`src/rtl/mdl_dmadreg_wordbuf_pkg.sv`:
```
// Shared definitions for the DMA data-register word buffer.
//   state_e      : word-buffer FSM encoding
//   WORD_W/BYTE_W: data path widths
//   HOLD_CYC_*   : legal range of the post-ACK hold time, in 2 MHz ticks
//   hold_load()  : counter preload for a given hold time, clamped to the range
package mdl_dmadreg_wordbuf_pkg;

    localparam int WORD_W       = 16;
    localparam int BYTE_W       = 8;
    localparam int HOLD_CYC_MIN = 1;
    localparam int HOLD_CYC_MAX = 15;

    typedef enum logic [1:0] {
        ST_IDLE = 2'd0,
        ST_REQ  = 2'd1,
        ST_HOLD = 2'd2,
        ST_END  = 2'd3
    } state_e;

    // The counter is checked for zero before decrementing, so HOLD lasts
    // preload+1 ticks; preload is therefore HOLD_CYC-1.
    function automatic logic [3:0] hold_load(input int cyc);
        if (cyc < HOLD_CYC_MIN) return 4'd0;
        if (cyc > HOLD_CYC_MAX) return 4'd14;
        return 4'(cyc - 1);
    endfunction

endpackage

```
`src/rtl/mdl_dmadreg_wordbuf_if.sv`:
```
// Byte-in / word-out bus of the DMA data-register word buffer.
//   slave  : used by mdl_dmadreg_wordbuf (byte strobes and ACK in, word/REQ out)
//   master : used by the driving side
// Optional macro MDL_DMADREG_WORDBUF_BYTESWAP_EN adds i_SWAP.
interface mdl_dmadreg_wordbuf_if;
    import mdl_dmadreg_wordbuf_pkg::*;

    logic [BYTE_W-1:0] i_BYTE_DATA;
    logic              i_NEWBYTE;
    logic              i_DMADREG_BDHI_LD;
    logic              i_DMADREG_BDLO_LD;
    logic              i_DMA_ACK;
    logic              i_DMA_ABORT;
`ifdef MDL_DMADREG_WORDBUF_BYTESWAP_EN
    logic              i_SWAP;
`endif
    logic              o_DMA_REQ;
    logic [WORD_W-1:0] o_DMA_DATA;
    logic              o_DMA_WORD_END;
    logic              o_BUSY;
    logic              o_OVRN;

    modport slave (
`ifdef MDL_DMADREG_WORDBUF_BYTESWAP_EN
        input  i_SWAP,
`endif
        input  i_BYTE_DATA, i_NEWBYTE, i_DMADREG_BDHI_LD, i_DMADREG_BDLO_LD,
        input  i_DMA_ACK, i_DMA_ABORT,
        output o_DMA_REQ, o_DMA_DATA, o_DMA_WORD_END, o_BUSY, o_OVRN
    );

    modport master (
`ifdef MDL_DMADREG_WORDBUF_BYTESWAP_EN
        output i_SWAP,
`endif
        output i_BYTE_DATA, i_NEWBYTE, i_DMADREG_BDHI_LD, i_DMADREG_BDLO_LD,
        output i_DMA_ACK, i_DMA_ABORT,
        input  o_DMA_REQ, o_DMA_DATA, o_DMA_WORD_END, o_BUSY, o_OVRN
    );

endinterface

```
`src/rtl/mdl_dmadreg_holdcnt.sv`:
```
// 4-bit loadable down-counter advancing only on clock-enable ticks.
//   clk_i, rst_i  : clock, synchronous active-high reset
//   tick_i        : clock enable (one 2 MHz tick)
//   load_i        : load load_val_i (priority over dec_i)
//   load_val_i    : preload value
//   dec_i         : decrement by one, saturating at zero
//   zero_o        : counter is zero
module mdl_dmadreg_holdcnt (
    input  logic       clk_i,
    input  logic       rst_i,
    input  logic       tick_i,
    input  logic       load_i,
    input  logic [3:0] load_val_i,
    input  logic       dec_i,
    output logic       zero_o
);

    logic [3:0] cnt_q, cnt_d;

    always_comb begin
        cnt_d = cnt_q;
        if (load_i)
            cnt_d = load_val_i;
        else if (dec_i && cnt_q != 4'd0)
            cnt_d = cnt_q - 4'd1;
    end

    always_ff @(posedge clk_i) begin
        if (rst_i)
            cnt_q <= 4'd0;
        else if (tick_i)
            cnt_q <= cnt_d;
    end

    assign zero_o = (cnt_q == 4'd0);

endmodule

```
`src/rtl/mdl_dmadreg_wordbuf.sv`:
```
// DMA data-register word buffer: assembles HI/LO bytes into a 16-bit word,
// double-buffers it into an output latch and runs REQ/ACK toward the bus,
// returning a one-tick WORD_END to the upstream HI/LO load controller.
//   i_MCLK          : master clock
//   i_SYS_RST       : synchronous reset, active-high
//   i_CLK2M_PCEN_n  : 2 MHz enable, active-low; state moves only when low
//   bus (slave)     : byte strobes, ACK/ABORT in; REQ, DATA, WORD_END, BUSY, OVRN out
// Parameters: HOLD_CYC (1..15) ticks of data hold after ACK;
//             ABORT_END (1 = abort still pulses WORD_END, 0 = silent).
// Optional macro MDL_DMADREG_WORDBUF_BYTESWAP_EN: i_SWAP=1 latches {LO,HI}.
module mdl_dmadreg_wordbuf
    import mdl_dmadreg_wordbuf_pkg::*;
#(
    parameter int HOLD_CYC  = 2,
    parameter int ABORT_END = 1
) (
    input  logic                  i_MCLK,
    input  logic                  i_SYS_RST,
    input  logic                  i_CLK2M_PCEN_n,
    mdl_dmadreg_wordbuf_if.slave  bus
);

    localparam logic [3:0] HOLD_LOAD = hold_load(HOLD_CYC);

    state_e            state_q, state_d;
    logic [BYTE_W-1:0] asm_hi_q, asm_hi_d;
    logic [WORD_W-1:0] data_q, data_d;
    logic              ovrn_q, ovrn_d;

    logic tick;
    logic lo_ld, hi_ld, can_accept;
    logic cnt_load, cnt_dec, cnt_zero;
    logic [WORD_W-1:0] new_word;

    assign tick  = ~i_CLK2M_PCEN_n;
    assign lo_ld = bus.i_NEWBYTE & bus.i_DMADREG_BDLO_LD;
    // Both strobes high counts as a LO load only.
    assign hi_ld = bus.i_NEWBYTE & bus.i_DMADREG_BDHI_LD & ~bus.i_DMADREG_BDLO_LD;
    // END may accept a new word: its output latch has already been consumed.
    assign can_accept = (state_q == ST_IDLE) || (state_q == ST_END);

`ifdef MDL_DMADREG_WORDBUF_BYTESWAP_EN
    assign new_word = bus.i_SWAP ? {bus.i_BYTE_DATA, asm_hi_q}
                                 : {asm_hi_q, bus.i_BYTE_DATA};
`else
    assign new_word = {asm_hi_q, bus.i_BYTE_DATA};
`endif

    always_comb begin
        state_d  = state_q;
        asm_hi_d = asm_hi_q;
        data_d   = data_q;
        ovrn_d   = ovrn_q;
        cnt_load = 1'b0;
        cnt_dec  = 1'b0;

        if (hi_ld)
            asm_hi_d = bus.i_BYTE_DATA;

        if (lo_ld) begin
            if (can_accept)
                data_d = new_word;
            else
                ovrn_d = 1'b1;
        end

        case (state_q)
            ST_IDLE: begin
                if (lo_ld)
                    state_d = ST_REQ;
            end
            ST_REQ: begin
                if (bus.i_DMA_ABORT)
                    state_d = (ABORT_END != 0) ? ST_END : ST_IDLE;
                else if (bus.i_DMA_ACK) begin
                    cnt_load = 1'b1;
                    state_d  = ST_HOLD;
                end
            end
            ST_HOLD: begin
                if (bus.i_DMA_ABORT)
                    state_d = (ABORT_END != 0) ? ST_END : ST_IDLE;
                else if (cnt_zero)
                    state_d = ST_END;
                else
                    cnt_dec = 1'b1;
            end
            ST_END: begin
                state_d = lo_ld ? ST_REQ : ST_IDLE;
            end
            default: state_d = ST_IDLE;
        endcase
    end

    always_ff @(posedge i_MCLK) begin
        if (i_SYS_RST) begin
            state_q  <= ST_IDLE;
            asm_hi_q <= '0;
            data_q   <= '0;
            ovrn_q   <= 1'b0;
        end else if (tick) begin
            state_q  <= state_d;
            asm_hi_q <= asm_hi_d;
            data_q   <= data_d;
            ovrn_q   <= ovrn_d;
        end
    end

    mdl_dmadreg_holdcnt u_holdcnt (
        .clk_i      (i_MCLK),
        .rst_i      (i_SYS_RST),
        .tick_i     (tick),
        .load_i     (cnt_load),
        .load_val_i (HOLD_LOAD),
        .dec_i      (cnt_dec),
        .zero_o     (cnt_zero)
    );

    assign bus.o_DMA_REQ      = (state_q == ST_REQ);
    assign bus.o_DMA_DATA     = data_q;
    assign bus.o_DMA_WORD_END = (state_q == ST_END);
    assign bus.o_BUSY         = (state_q != ST_IDLE);
    assign bus.o_OVRN         = ovrn_q;

endmodule

```
`src/flat_wrapper.sv`:
```
// flat-port wrapper written by rule: the top's interface ports become plain ports
module mdl_dmadreg_wordbuf_flat import mdl_dmadreg_wordbuf_pkg::*;
#(
    parameter int HOLD_CYC  = 2,
    parameter int ABORT_END = 1
)
  (i_MCLK, i_SYS_RST, i_CLK2M_PCEN_n, bus_i_BYTE_DATA, bus_i_NEWBYTE, bus_i_DMADREG_BDHI_LD, bus_i_DMADREG_BDLO_LD, bus_i_DMA_ACK, bus_i_DMA_ABORT, bus_o_DMA_REQ, bus_o_DMA_DATA, bus_o_DMA_WORD_END, bus_o_BUSY, bus_o_OVRN);
  mdl_dmadreg_wordbuf_if bus_i ();
  input  logic i_MCLK;
  input  logic i_SYS_RST;
  input  logic i_CLK2M_PCEN_n;
  input wire logic [$bits(bus_i.i_BYTE_DATA)-1:0] bus_i_BYTE_DATA;
  input wire logic [$bits(bus_i.i_NEWBYTE)-1:0] bus_i_NEWBYTE;
  input wire logic [$bits(bus_i.i_DMADREG_BDHI_LD)-1:0] bus_i_DMADREG_BDHI_LD;
  input wire logic [$bits(bus_i.i_DMADREG_BDLO_LD)-1:0] bus_i_DMADREG_BDLO_LD;
  input wire logic [$bits(bus_i.i_DMA_ACK)-1:0] bus_i_DMA_ACK;
  input wire logic [$bits(bus_i.i_DMA_ABORT)-1:0] bus_i_DMA_ABORT;
  output wire logic [$bits(bus_i.o_DMA_REQ)-1:0] bus_o_DMA_REQ;
  output wire logic [$bits(bus_i.o_DMA_DATA)-1:0] bus_o_DMA_DATA;
  output wire logic [$bits(bus_i.o_DMA_WORD_END)-1:0] bus_o_DMA_WORD_END;
  output wire logic [$bits(bus_i.o_BUSY)-1:0] bus_o_BUSY;
  output wire logic [$bits(bus_i.o_OVRN)-1:0] bus_o_OVRN;
  assign bus_i.i_BYTE_DATA = bus_i_BYTE_DATA;
  assign bus_i.i_NEWBYTE = bus_i_NEWBYTE;
  assign bus_i.i_DMADREG_BDHI_LD = bus_i_DMADREG_BDHI_LD;
  assign bus_i.i_DMADREG_BDLO_LD = bus_i_DMADREG_BDLO_LD;
  assign bus_i.i_DMA_ACK = bus_i_DMA_ACK;
  assign bus_i.i_DMA_ABORT = bus_i_DMA_ABORT;
  assign bus_o_DMA_REQ = bus_i.o_DMA_REQ;
  assign bus_o_DMA_DATA = bus_i.o_DMA_DATA;
  assign bus_o_DMA_WORD_END = bus_i.o_DMA_WORD_END;
  assign bus_o_BUSY = bus_i.o_BUSY;
  assign bus_o_OVRN = bus_i.o_OVRN;
  mdl_dmadreg_wordbuf #(.HOLD_CYC(HOLD_CYC), .ABORT_END(ABORT_END)) u_core (.i_MCLK(i_MCLK), .i_SYS_RST(i_SYS_RST), .i_CLK2M_PCEN_n(i_CLK2M_PCEN_n), .bus(bus_i));
endmodule
```
`config.mk`:
```
export PLATFORM = asap7
export DESIGN_NAME = mdl_dmadreg_wordbuf_flat
export DESIGN_NICKNAME = d
export VERILOG_FILES = /design/src/rtl/mdl_dmadreg_wordbuf_pkg.sv /design/src/rtl/mdl_dmadreg_wordbuf_if.sv /design/src/rtl/mdl_dmadreg_holdcnt.sv /design/src/rtl/mdl_dmadreg_wordbuf.sv /design/src/flat_wrapper.sv
export SDC_FILE = /design/constraint.sdc
export NUM_CORES = 1
export LEC_CHECK = 0
export ABC_AREA = 1
export BUFFER_PORTS_ARGS = -buffer_cell BUFx2_ASAP7_75t_R
export CORE_ASPECT_RATIO = 1.2
export CORE_MARGIN = 1.2
export CORE_UTILIZATION = 49
export CORNER = WC
export CTS_CLUSTER_SIZE = 16
export DETAILED_ROUTE_END_ITERATION = 10
export PLACE_DENSITY_LB_ADDON = 0.25
export SYNTH_ARGS = -nofsm -noshare
export SYNTH_HDL_FRONTEND = slang
export SYNTH_SLANG_ARGS = --single-unit
```
`constraint.sdc`:
```
# times in ps, capacitances in fF
create_clock -name i_MCLK -period 360 [get_ports i_MCLK]
set_input_delay 72 -clock i_MCLK [delete_from_list [all_inputs] [get_ports i_MCLK]]
set_output_delay 72 -clock i_MCLK [all_outputs]
set_load 5 [all_outputs]
```
# After elaboration in Yosys (flattened, before gate mapping)
# Cells that the tools add are included.
# word_totals
reg_bits	31
inputBits	16
out_inout_bits	20
word_cells	45
# classes
addsub	1
n_eq_ne	6
n_mux	15
bitwise	6
reduce_logical	12
# op_table
operator	n
2-bit 2-to-1 mux	5
4-bit 2-to-1 mux	2
2-bit one-hot mux with 4 select lines	1
1-bit 2-to-1 mux	7
3-bit AND reduction	2
2-bit equality test, second input constant	2
4-bit zero test	1
2-bit AND reduction	2
4-bit AND reduction	1
2-bit nonzero test	2
4-bit nonzero test	1
4-bit by 1-bit subtractor with 4-bit output, second input constant	1
1-bit bitwise AND	3
3-bit by 2-bit != test with 1-bit output, second input constant	1
3-bit != test, second input constant	1
1-bit NOT	3
2-bit by 1-bit equality test with 1-bit output, second input constant	1
2-bit zero test	1
2-bit by 1-bit != test with 1-bit output, second input constant	1
1-bit logical AND	1
1-bit logical OR	1

# Logic depth before layout (Yosys ltp)
# Gate-level depths: netlist (run 1).
# depth
depth_word	7
depth_mapped	8
ltp_nobuf	7

# Cells and area by module
# Synthesis (run 1) repeated with hierarchy kept, for this count alone.
# unflattened
hier_cells	199
area_unflattened_um2	24.349
# by_module_without_submodules
mod	instances	cells_per_inst	area_per_inst_um2	seq_area_each_um2
mdl_dmadreg_wordbuf	1	154	19.391	7.873
mdl_dmadreg_holdcnt	1	45	4.957	1.166

# Least setup slack after synthesis (run 1)
# No wires, ideal clock.
# synth_timing
kind	reg2reg
startpoint	register u_core.state_q[0]
endpoint	register u_core.data_q[2] (netlist: u_core.bus.o_DMA_DATA[2])
setup_ps	29.8
arrival_time_ps	339.4
required_ps	330.2
path_slack_ps	-9.2
path_stages_with_launch	9
path_buffers	1
period_less_slack_ps	369.2
path_cell_list	DFFHQNx1 INVx4 NAND2x2 INVx4 NOR2x2 NAND2x2 BUFx6f NOR2x1 AOI211x1
# synth_between
elab_chain_len	3
elab_cells_between_ends	4
classes_between	eq/ne (1); reduce/logical (3)
# synth_lines
item	line	source
from (decl)	mdl_dmadreg_wordbuf.sv:25	state_e state_q, state_d;
from (signal assigned)	mdl_dmadreg_wordbuf.sv:102	state_q <= state_d;
2-bit equality test / 2-bit zero test (equally long branches)	mdl_dmadreg_wordbuf.sv:40	assign can_accept = (state_q == ST_IDLE) || (state_q == ST_END);
1-bit logical OR *	mdl_dmadreg_wordbuf.sv:40	
3-bit AND reduction (no line) *	--	
to (signal assigned)	mdl_dmadreg_wordbuf.sv:104	data_q <= data_d;
to (decl)	mdl_dmadreg_wordbuf.sv:27	logic [WORD_W-1:0] data_q, data_d;
# Every way passes the cells marked *; elsewhere a longest branch is shown, timed or not.
# A chain may end at the register's enable or synchronous reset.

# Final worst setup path (run 1)
# layout_timing
startpoint	register u_core.state_q[0]
endpoint	output bus_o_BUSY
# layout_between
elab_chain_len	1
# layout_lines
item	line	source
2-bit nonzero test	mdl_dmadreg_wordbuf.sv:122	assign bus.o_BUSY = (state_q != ST_IDLE);
to (decl)	flat_wrapper.sv:21	output wire logic [$bits(bus_i.o_BUSY)-1:0] bus_o_BUSY;
# No other way between the ends.

==> reports/metrics.csv, run 1 <==
metric,value,unit
dp_hpwl,324,um
hold_buffers,0,
end_kind,output pin,
crit_required,288,ps
yosys.area.top_type,DFFHQNx1,
cp_data_arrival_time,282,ps
initial_core_util,50.4,%
tns,0,ps
start_kind,flip-flop,
drc,0,
status,completed,
ys_warn_count,1,
rsz0062_at_grt,true,
cts_tree,built,
synth_common_cells,"DFFHQNx1 (31), INVx1 (30), NOR2x1 (19), AOI211x1 (16), AOI21x1 (14)",
switchingPower,0.0531,mW
dr_total_vias,1509,
synth_compound_area_share,29.1,%
via_per_inst,5.47,
cp_max_fo,3,
htreeDepth,2,
syn_area,22.6,um2
syn-mean-instance-area,0.134,um2
globalplace.congestion,0.478,
gr-usage-all-layers,6.25,%
row_count,27,
synthToLayoutAreaGrowth,27.6,%
die-area,84.7,um2
switching_share,28.4,%
drive_gt1_share,37.8,%
postSynthCellCount,169,
worst_slew_pin_slew,128,ps
p_comb_share,19.3,%
power_density,6480,nW/um2
synth.area.top_cells,"DFFHQNx1 (40%), AOI211x1 (12%), NOR2x1 (7.3%), AOI21x1 (7.2%), INVx1 (5.8%)",
layout_setup_ws,6.23,ps
yosys.area_share.simple,20.9,%
max_freq,2830,MHz
synth_most_common_cell,DFFHQNx1,
period_minus_slack,354,ps
synth.top_cell.area_share,39.9,%
die_x,8.60,um
grt_overflow,0,
synth_cell_type_count,22,
clk_latency,76,ps
ant_nets,0,
postSynthNetCount,185,
cts.sinks,31,
r2r_cells,7,
drt_iter0_drc,25,
yosys_register_bits,31,
peakVddDrop,0.00201,V
synthArstFlopShare,0,%
clockBufferDepth,2,
fin_skew,6.90,ps
synth-adder-area-share,0,%
dp.cells,263,
internal_power,0.134,mW
grt_pass1_vias,1565,
fp.dieH,9.84,um
seq_area_frac_synth,39.9,%
slew_headroom,60.1,%
numCtsBuffers,5,
numPortBuffers,35,
num-nets-final,237,
synth_comb_area_leader,compound AO/OA/AOI/OAI gates,
num_io_pins,36,
fillers,250,
coreArea,44.9,um2
final_cells,276,
grt_pass1_wl,688,um
power,0.187,mW
min_path_cells,3,
clock-root-buffer,BUFx2,
n_antenna_cell,0,
p_clk_share,34.0,%
hold_viol_final,0,
hold_path_class,input pin to flip-flop,
p_leak,371,nW
finalSetupViolations,0,
synth-xor-area-share,0.709,%
pre_cts_slack,20.6,ps
drv_cap,0,
ys.flop_type,DFFHQNx1,
wire_per_inst,1.45,um
post-route-period-util,98.3,%
clkTransAtPathRegs,50,ps
slew_violations,0,
wirelength,401,um
critPathKind,flip-flop to output pin,
grt_max_degree,25,
first_pass_iters,2,
seqPwrFrac,46.8,%
## power groups by stage
stage | registers [mW] | logic, mW | clock network, mW
after floorplan | 0.0909 | 0.0242 | 0
after global placement | 0.0910 | 0.0331 | 0
after detailed placement | 0.0911 | 0.0336 | 0
after CTS | 0.0875 | 0.0349 | 0.0649
after global routing | 0.0878 | 0.0380 | 0.0673
final | 0.0875 | 0.0361 | 0.0636
## placed cells by master (no fill, tap or decap)
cell type   n
BUFx2      47
DFFHQNx1   31
INVx1      30
NOR2x1     17
AOI211x1   16
AOI21x1    14
OAI21x1    10
OA21x2      8
AND3x1      8
BUFx3       6
NAND2x1     5
AND2x2      5
NOR2x2      4
BUFx6f      4
NAND2x2     3
INVx4       2
NOR3x1      2
AO21x1      2
NAND3x1     2
INVx3       2
OR2x2       1
OR3x1       1
XOR2x2      1
BUFx24      1
## sequential cells by signal, summed over array words and instances, names as in the netlist
name	flops
u_core.u_holdcnt.cnt_q	4
u_core.bus.o_DMA_DATA	16
u_core.state_q	2
u_core.bus.o_OVRN	1
u_core.asm_hi_q	8
## layer usage
layer	share of wire [%]	vias to the layer above	routed length (um)	GRT usage, %
M5	4.5	0	18	2.49
M7	0	-	0	0
M6	0	0	0	0
M3	53	52	212	13.7
M4	6.2	22	25	2.46
M2	36	785	144	11.6
M1	-	650	-	-
## area by class of cell
type                       instances  area (um2)  area share, %
clock buffer                       6       0.802           2.78
clock inverter                     2       0.146          0.505
inverter                          32        1.49           5.15
multi-input combinational         99        11.6           40.4
sequential                        31        9.04           31.3
tap                               54        1.57           5.45
timing repair buffer              52        4.17           14.4
## path summary, 6_finish.rpt
check,end,slack (ps),start
max,bus_o_BUSY,6,u_core.state_q[0]
min,u_core.bus.o_DMA_DATA[7],27,bus_i_BYTE_DATA[7]
max reg2reg,u_core.u_holdcnt.cnt_q[2],11,u_core.state_q[1]
min reg2reg,u_core.bus.o_DMA_DATA[8],86,u_core.bus.o_DMA_DATA[8]
## cell families (layout without fill, tap and decap cells)
logic type                Yosys count  after routing
buffers and inverters              39             92
DFF                                31             31
AOI/OAI and AO/OA                  50             50
and+or+nand+nor                    48             48
xor gates and xnor gates            1              1
## worst max-delay path: stages, from the launching register on
cell	delay, ps
DFFHQNx1	105
BUFx3	46
NAND2x2	24
BUFx6f	31
## timing repair
action,CTS,global route
setup buffers,3,2
setup endpoints to repair,3,10
resized for setup,7,8
pin swaps,1,4
## through the flow
stage	hold slack [ps]	area, um2	util, %
after floorplan	82.5	22.6	-
after global placement	85.5	27.1	60.4
after detailed placement	86.0	27.1	60.4
after CTS	22.8	28.5	63.5
after global routing	19.2	28.9	64.3
final	26.6	28.9	64.3
No activity file was read; power rests on OpenSTA's default activity.
==> run 2: changes to the inputs <==
==> constraint.sdc (replaced) <==
# times in ps, capacitances in fF
create_clock -name i_MCLK -period 360 [get_ports i_MCLK]
set_input_delay 18 -clock i_MCLK [delete_from_list [all_inputs] [get_ports i_MCLK]]
set_output_delay 18 -clock i_MCLK [all_outputs]
set_load 5 [all_outputs]
==> run 2 against run 1 <==
Effect of this change: wire length is 1.0% higher; clock power is 47% higher; power is 16% higher; non-clock buffer count is 11 higher; clock skew hardly changed; cell count is 4.0% higher; core utilization is 2.2 points higher; critical path type is now flip-flop to flip-flop.
==> reports/metrics.csv, run 2 (synthesized netlist as in run 1, its figures left out) <==
metric,value,unit,change
status,completed,,
coreArea,44.9,um2,unchanged
post-route-period-util,96.8,%,-1.5 points
power_density,7260,nW/um2,+12%
fin_skew,6.93,ps,+0.0323 ps
via_per_inst,5.49,,+0.50%
drv_cap,0,,unchanged
htreeDepth,2,,unchanged
grt_pass1_wl,709,um,+3.1%
final_cells,287,,+4.0%
power,0.217,mW,+16%
worst_slew_pin_slew,209,ps,+81.1 ps
grt_overflow,0,,unchanged
clock-root-buffer,BUFx2,,
clk_latency,76,ps,about the same
switching_share,24.8,%,-3.6 points
drt_iter0_drc,41,,+64%
wl_m3,212,um,unchanged
dp.cells,260,,-1.1%
period_minus_slack,348,ps,-5.33 ps
globalplace.congestion,0.478,,unchanged
peakVddDrop,0.00270,V,+34%
cp_max_fo,24,,+21
critPathKind,flip-flop to flip-flop,,
num_io_pins,36,,unchanged
drc,0,,unchanged
max_freq,2870,MHz,+1.5%
slew_headroom,34.7,%,-25 points
wirelength,405,um,+1.0%
internal_power,0.163,mW,+22%
cts.sinks,31,,unchanged
ant_nets,0,,unchanged
grt_pass1_vias,1627,,+4.0%
cp_data_arrival_time,398,ps,+116 ps
row_count,27,,unchanged
num-nets-final,248,,+4.6%
hold_viol_final,0,,unchanged
grt_max_degree,25,,unchanged
fillers,225,,-10%
m4WireLength,22,um,-12%
rsz0062_at_grt,false,,
regArea,9.04,um2,unchanged
cts_tree,built,,
p_leak,378,nW,+1.8%
die_x,8.60,um,unchanged
wirelength_m2,153,um,+6.3%
p_clk_share,43.0,%,+9.0 points
largest_reg_flops,16,,unchanged
switchingPower,0.0538,mW,+1.4%
clkTransAtPathRegs,52,ps,+2 ps
dr_total_vias,1577,,+4.5%
dp_hpwl,317,um,-2.1%
synthToLayoutAreaGrowth,32.0,%,
seqPwrFrac,40.4,%,-6.4 points
first_pass_iters,2,,unchanged
crit_required,409,ps,+121 ps
final_common_cell,BUFx2,,
wire_per_inst,1.41,um,-2.9%
initial_core_util,50.4,%,unchanged
end_kind,flip-flop,,
mostFrequentLayoutCells,"BUFx2 (66), DFFHQNx1 (31), INVx1 (30), NOR2x1 (19), AOI211x1 (16)",,
clockBufferDepth,2,,unchanged
numCtsBuffers,5,,unchanged
hold_path_class,input pin to flip-flop,,
die-area,84.7,um2,unchanged
gr-usage-all-layers,6.31,%,+0.062 points
slew_violations,0,,unchanged
n_antenna_cell,0,,unchanged
drive_gt1_share,39.5,%,+1.6 points
start_kind,flip-flop,,
numPortBuffers,35,,unchanged
finalSetupViolations,0,,unchanged
fp.dieH,9.84,um,unchanged
p_comb_share,16.6,%,-2.7 points
multi_input_area,11.5,um2,-1.5%
hold_ws,11.6,ps,-15.0 ps
## run 2: timing repair
action                     CTS  global route
hold endpoints to repair    18             2
hold buffers                17             1
setup endpoints to repair    0            11
setup buffers                0             1
resized for setup            0             2
## run 2: area by class of cell
class / instances / area share (%)
tap: 54 / 5.27
clock buffer: 8 / 4.83
multi-input combinational: 99 / 38.4
sequential: 31 / 30.3
inverter: 32 / 4.98
timing repair buffer: 63 / 16.3
## run 2: path summary, 6_finish.rpt
path	from	to	slack [ps]	cells past startpoint
worst max-delay path	u_core.state_q[0]	u_core.bus.o_DMA_DATA[2]	12	8
worst min-delay path	i_SYS_RST	u_core.bus.o_DMA_DATA[0]	12	2
worst max register to register	u_core.state_q[0]	u_core.bus.o_DMA_DATA[2]	12	8
worst min register to register	u_core.bus.o_DMA_DATA[5]	u_core.bus.o_DMA_DATA[5]	84	1
## run 2: worst max-delay path: stages (launching register included)
cell and delay, ps:
DFFHQNx1 105, INVx4 26, NAND2x2 28, INVx4 19, NOR2x2 21, NAND2x2 25, BUFx12f 39, NOR2x1 24
AOI211x1 23
## run 2: through the flow
| step | util, % | TNS (ps) | area (um2) | setup slack (ps) |
|---|---|---|---|---|
| 2_1_floorplan | - | -38.9 | 22.6 | -9.17 |
| 3_3_place_gp | 59.8 | 0 | 26.9 | 25.0 |
| 3_5_place_dp | 59.8 | 0 | 26.9 | 14.1 |
| 4_1_cts | 65.8 | 0 | 29.5 | 5.15 |
| 5_1_grt | 66.6 | 0 | 29.9 | 2.75 |
| 6_report | 66.6 | 0 | 29.9 | 11.6 |
## run 2: power by group through the flow
| stage | clock network, mW | logic (mW) | registers (mW) |
|---|---|---|---|
| floorplan | 0 | 0.0242 | 0.0909 |
| global placement | 0 | 0.0328 | 0.0910 |
| detailed placement | 0 | 0.0333 | 0.0910 |
| CTS | 0.0940 | 0.0358 | 0.0876 |
| global route | 0.0967 | 0.0380 | 0.0879 |
| finish | 0.0933 | 0.0361 | 0.0876 |
## run 2: layer usage
metal	part of all wire [%]	GRT usage, %	vias to the layer above
M1	-	-	672
M2	38	12.7	819
M3	52	13.2	66
M4	5.4	2.37	20
M5	4.2	2.34	0
M6	0	0	0
M7	0	0	-
==> run 3: changes to the inputs <==
Settings changed: SETUP_SLACK_MARGIN from default to 30.0.
==> run 3 against run 2 <==
Effect of this change: non-clock buffer count up 8; register-to-register slack better by 6 ps; cell count up 2.8%; sequential cell count unchanged; critical endpoint is now u_core.u_holdcnt.cnt_q[3]; largest cell class unchanged; largest power group is now sequential cells; highest routed layer unchanged.
==> reports/metrics.csv, run 3 (synthesized netlist as in run 1, its figures left out) <==
metric,value,unit,change
cts_tree,built,,
numPortBuffers,35,,unchanged
via_per_inst,5.52,,+0.37%
p_leak,395,nW,+4.4%
final_cells,295,,+2.8%
design_area,30.8,um2,+3.0%
coreArea,44.9,um2,unchanged
crit_required,413,ps,+3 ps
dp.cells,262,,+0.77%
seqPwrFrac,44.0,%,+3.6 points
drt_iter0_drc,31,,-24%
p_comb_share,19.9,%,+3.3 points
critPathSlowestCell,DFFHQNx1,,
crit_chain,INVx4 > NAND2x2 > BUFx6f > NOR3x2 > OAI21x1 > OAI21x1 > NOR2x1,,
tns,0,ps,unchanged
drv_cap,0,,unchanged
critPathKind,flip-flop to flip-flop,,
hold_ws,11.3,ps,-0.241 ps
gr-usage-all-layers,6.50,%,+0.18 points
p_clk_share,36.1,%,-6.9 points
crit_family,flip-flops,,
row_count,27,,unchanged
mostFrequentLayoutCells,"BUFx2 (68), DFFHQNx1 (31), INVx1 (29), AOI211x1 (16)",,
finalSetupViolations,0,,unchanged
first_pass_iters,2,,unchanged
numCtsBuffers,5,,unchanged
max_freq,2920,MHz,+1.8%
initial_core_util,50.4,%,unchanged
synthToLayoutAreaGrowth,36.0,%,
num_io_pins,36,,unchanged
drive_gt1_share,44.4,%,+4.9 points
ant_nets,0,,unchanged
post-route-period-util,95.0,%,-1.7 points
slew_headroom,33.7,%,-1.0 points
htreeDepth,2,,unchanged
end_kind,flip-flop,,
n_antenna_cell,0,,unchanged
critical_path.n_buffers_inverters,2,,-1
power_density,6470,nW/um2,-11%
clockBufferDepth,2,,unchanged
largest_reg_flops,16,,unchanged
multi_input_area,11.9,um2,+3.7%
peakVddDrop,0.00166,V,-38%
clock-root-buffer,BUFx2,,
regArea,9.04,um2,unchanged
cp_max_fo,8,,-67%
cp_data_arrival_time,395,ps,-3 ps
num-nets-final,256,,+3.2%
switchingPower,0.0532,mW,-1.1%
period_minus_slack,342,ps,-6.30 ps
dpl-instance-area,27.1,um2,+0.81%
grt_pass1_vias,1661,,+2.1%
fin_skew,7.92,ps,+0.985 ps
grt_max_degree,21,,-16%
cts.sinks,31,,unchanged
internal_power,0.145,mW,-11%
drc,0,,unchanged
status,completed,,
crit_path_frequent_cell,OAI21x1,,
dp_hpwl,310,um,-2.5%
clk_latency,77,ps,about the same
die-area,84.7,um2,unchanged
die_x,8.60,um,unchanged
hold_viol_final,0,,unchanged
hold_path_class,input pin to flip-flop,,
slowest_delay,102,ps,-3 ps
fillers,231,,+2.7%
grt_overflow,0,,unchanged
rsz0062_at_grt,true,,
final_common_cell,BUFx2,,
start_kind,flip-flop,,
wirelength,410,um,+1.2%
clkTransAtPathRegs,49,ps,-4 ps
slew_violations,0,,unchanged
wire_per_inst,1.39,um,-1.5%
switching_share,26.7,%,+1.9 points
dr_total_vias,1627,,+3.2%
grt_pass1_wl,722,um,+1.8%
fin_util,68.6,%,+2.0 points
globalplace.congestion,0.488,,+2.2%
fp.dieH,9.84,um,unchanged
worst_slew_pin_slew,212,ps,+3.33 ps
-- run 3: metal layers --
layer,up-vias,track usage [%],routed length (um)
M1,687,-,-
M2,850,13.0,149
M3,67,13.2,210
M4,23,2.65,31
M5,0,2.79,19
M6,0,0,0
M7,-,0,0
-- run 3: path summary, 6_finish.rpt --
check	slack (ps)	startpoint	endpoint	depth (start not counted)
worst max-delay path	18	u_core.state_q[0]	u_core.u_holdcnt.cnt_q[3]	7
worst min register to register	85	u_core.bus.o_DMA_DATA[4]	u_core.bus.o_DMA_DATA[4]	1
worst max register to register	18	u_core.state_q[0]	u_core.u_holdcnt.cnt_q[3]	7
worst min-delay path	11	i_SYS_RST	u_core.bus.o_DMA_DATA[15]	2
-- run 3: cell type report --
type / count / share of cell area, %
Clock buffer: 8 / 3.51
Inverter: 32 / 4.88
Multi-Input combinational cell: 99 / 38.7
Sequential cell: 31 / 29.4
Tap cell: 54 / 5.12
Timing Repair Buffer: 71 / 18.5
-- run 3: metrics by stage --
step	total power [mW]	setup slack [ps]
3_3_place_gp	0.124	18.7
4_1_cts	0.199	19.0
5_1_grt	0.205	2.14
6_report	0.199	17.9
2_1_floorplan	0.115	-9.17
3_5_place_dp	0.125	17.3
-- run 3: timing repair --
| action | in CTS | in global routing |
|---|---|---|
| gates cloned | 1 | 0 |
| setup buffers | 2 | 0 |
| gates resized for setup | 12 | 5 |
| endpoints found under the hold margin | 17 | 1 |
| hold buffers | 21 | 1 |
| endpoints found under the setup margin | 12 | 22 |
| pin swaps | 5 | 1 |
-- run 3: power groups by stage --
stage / clock network, mW / registers (mW) / logic (mW)
finish: 0.0718 / 0.0876 / 0.0396
global route: 0.0752 / 0.0878 / 0.0418
CTS: 0.0724 / 0.0876 / 0.0391
detailed placement: 0 / 0.0910 / 0.0337
global placement: 0 / 0.0910 / 0.0334
floorplan: 0 / 0.0909 / 0.0242
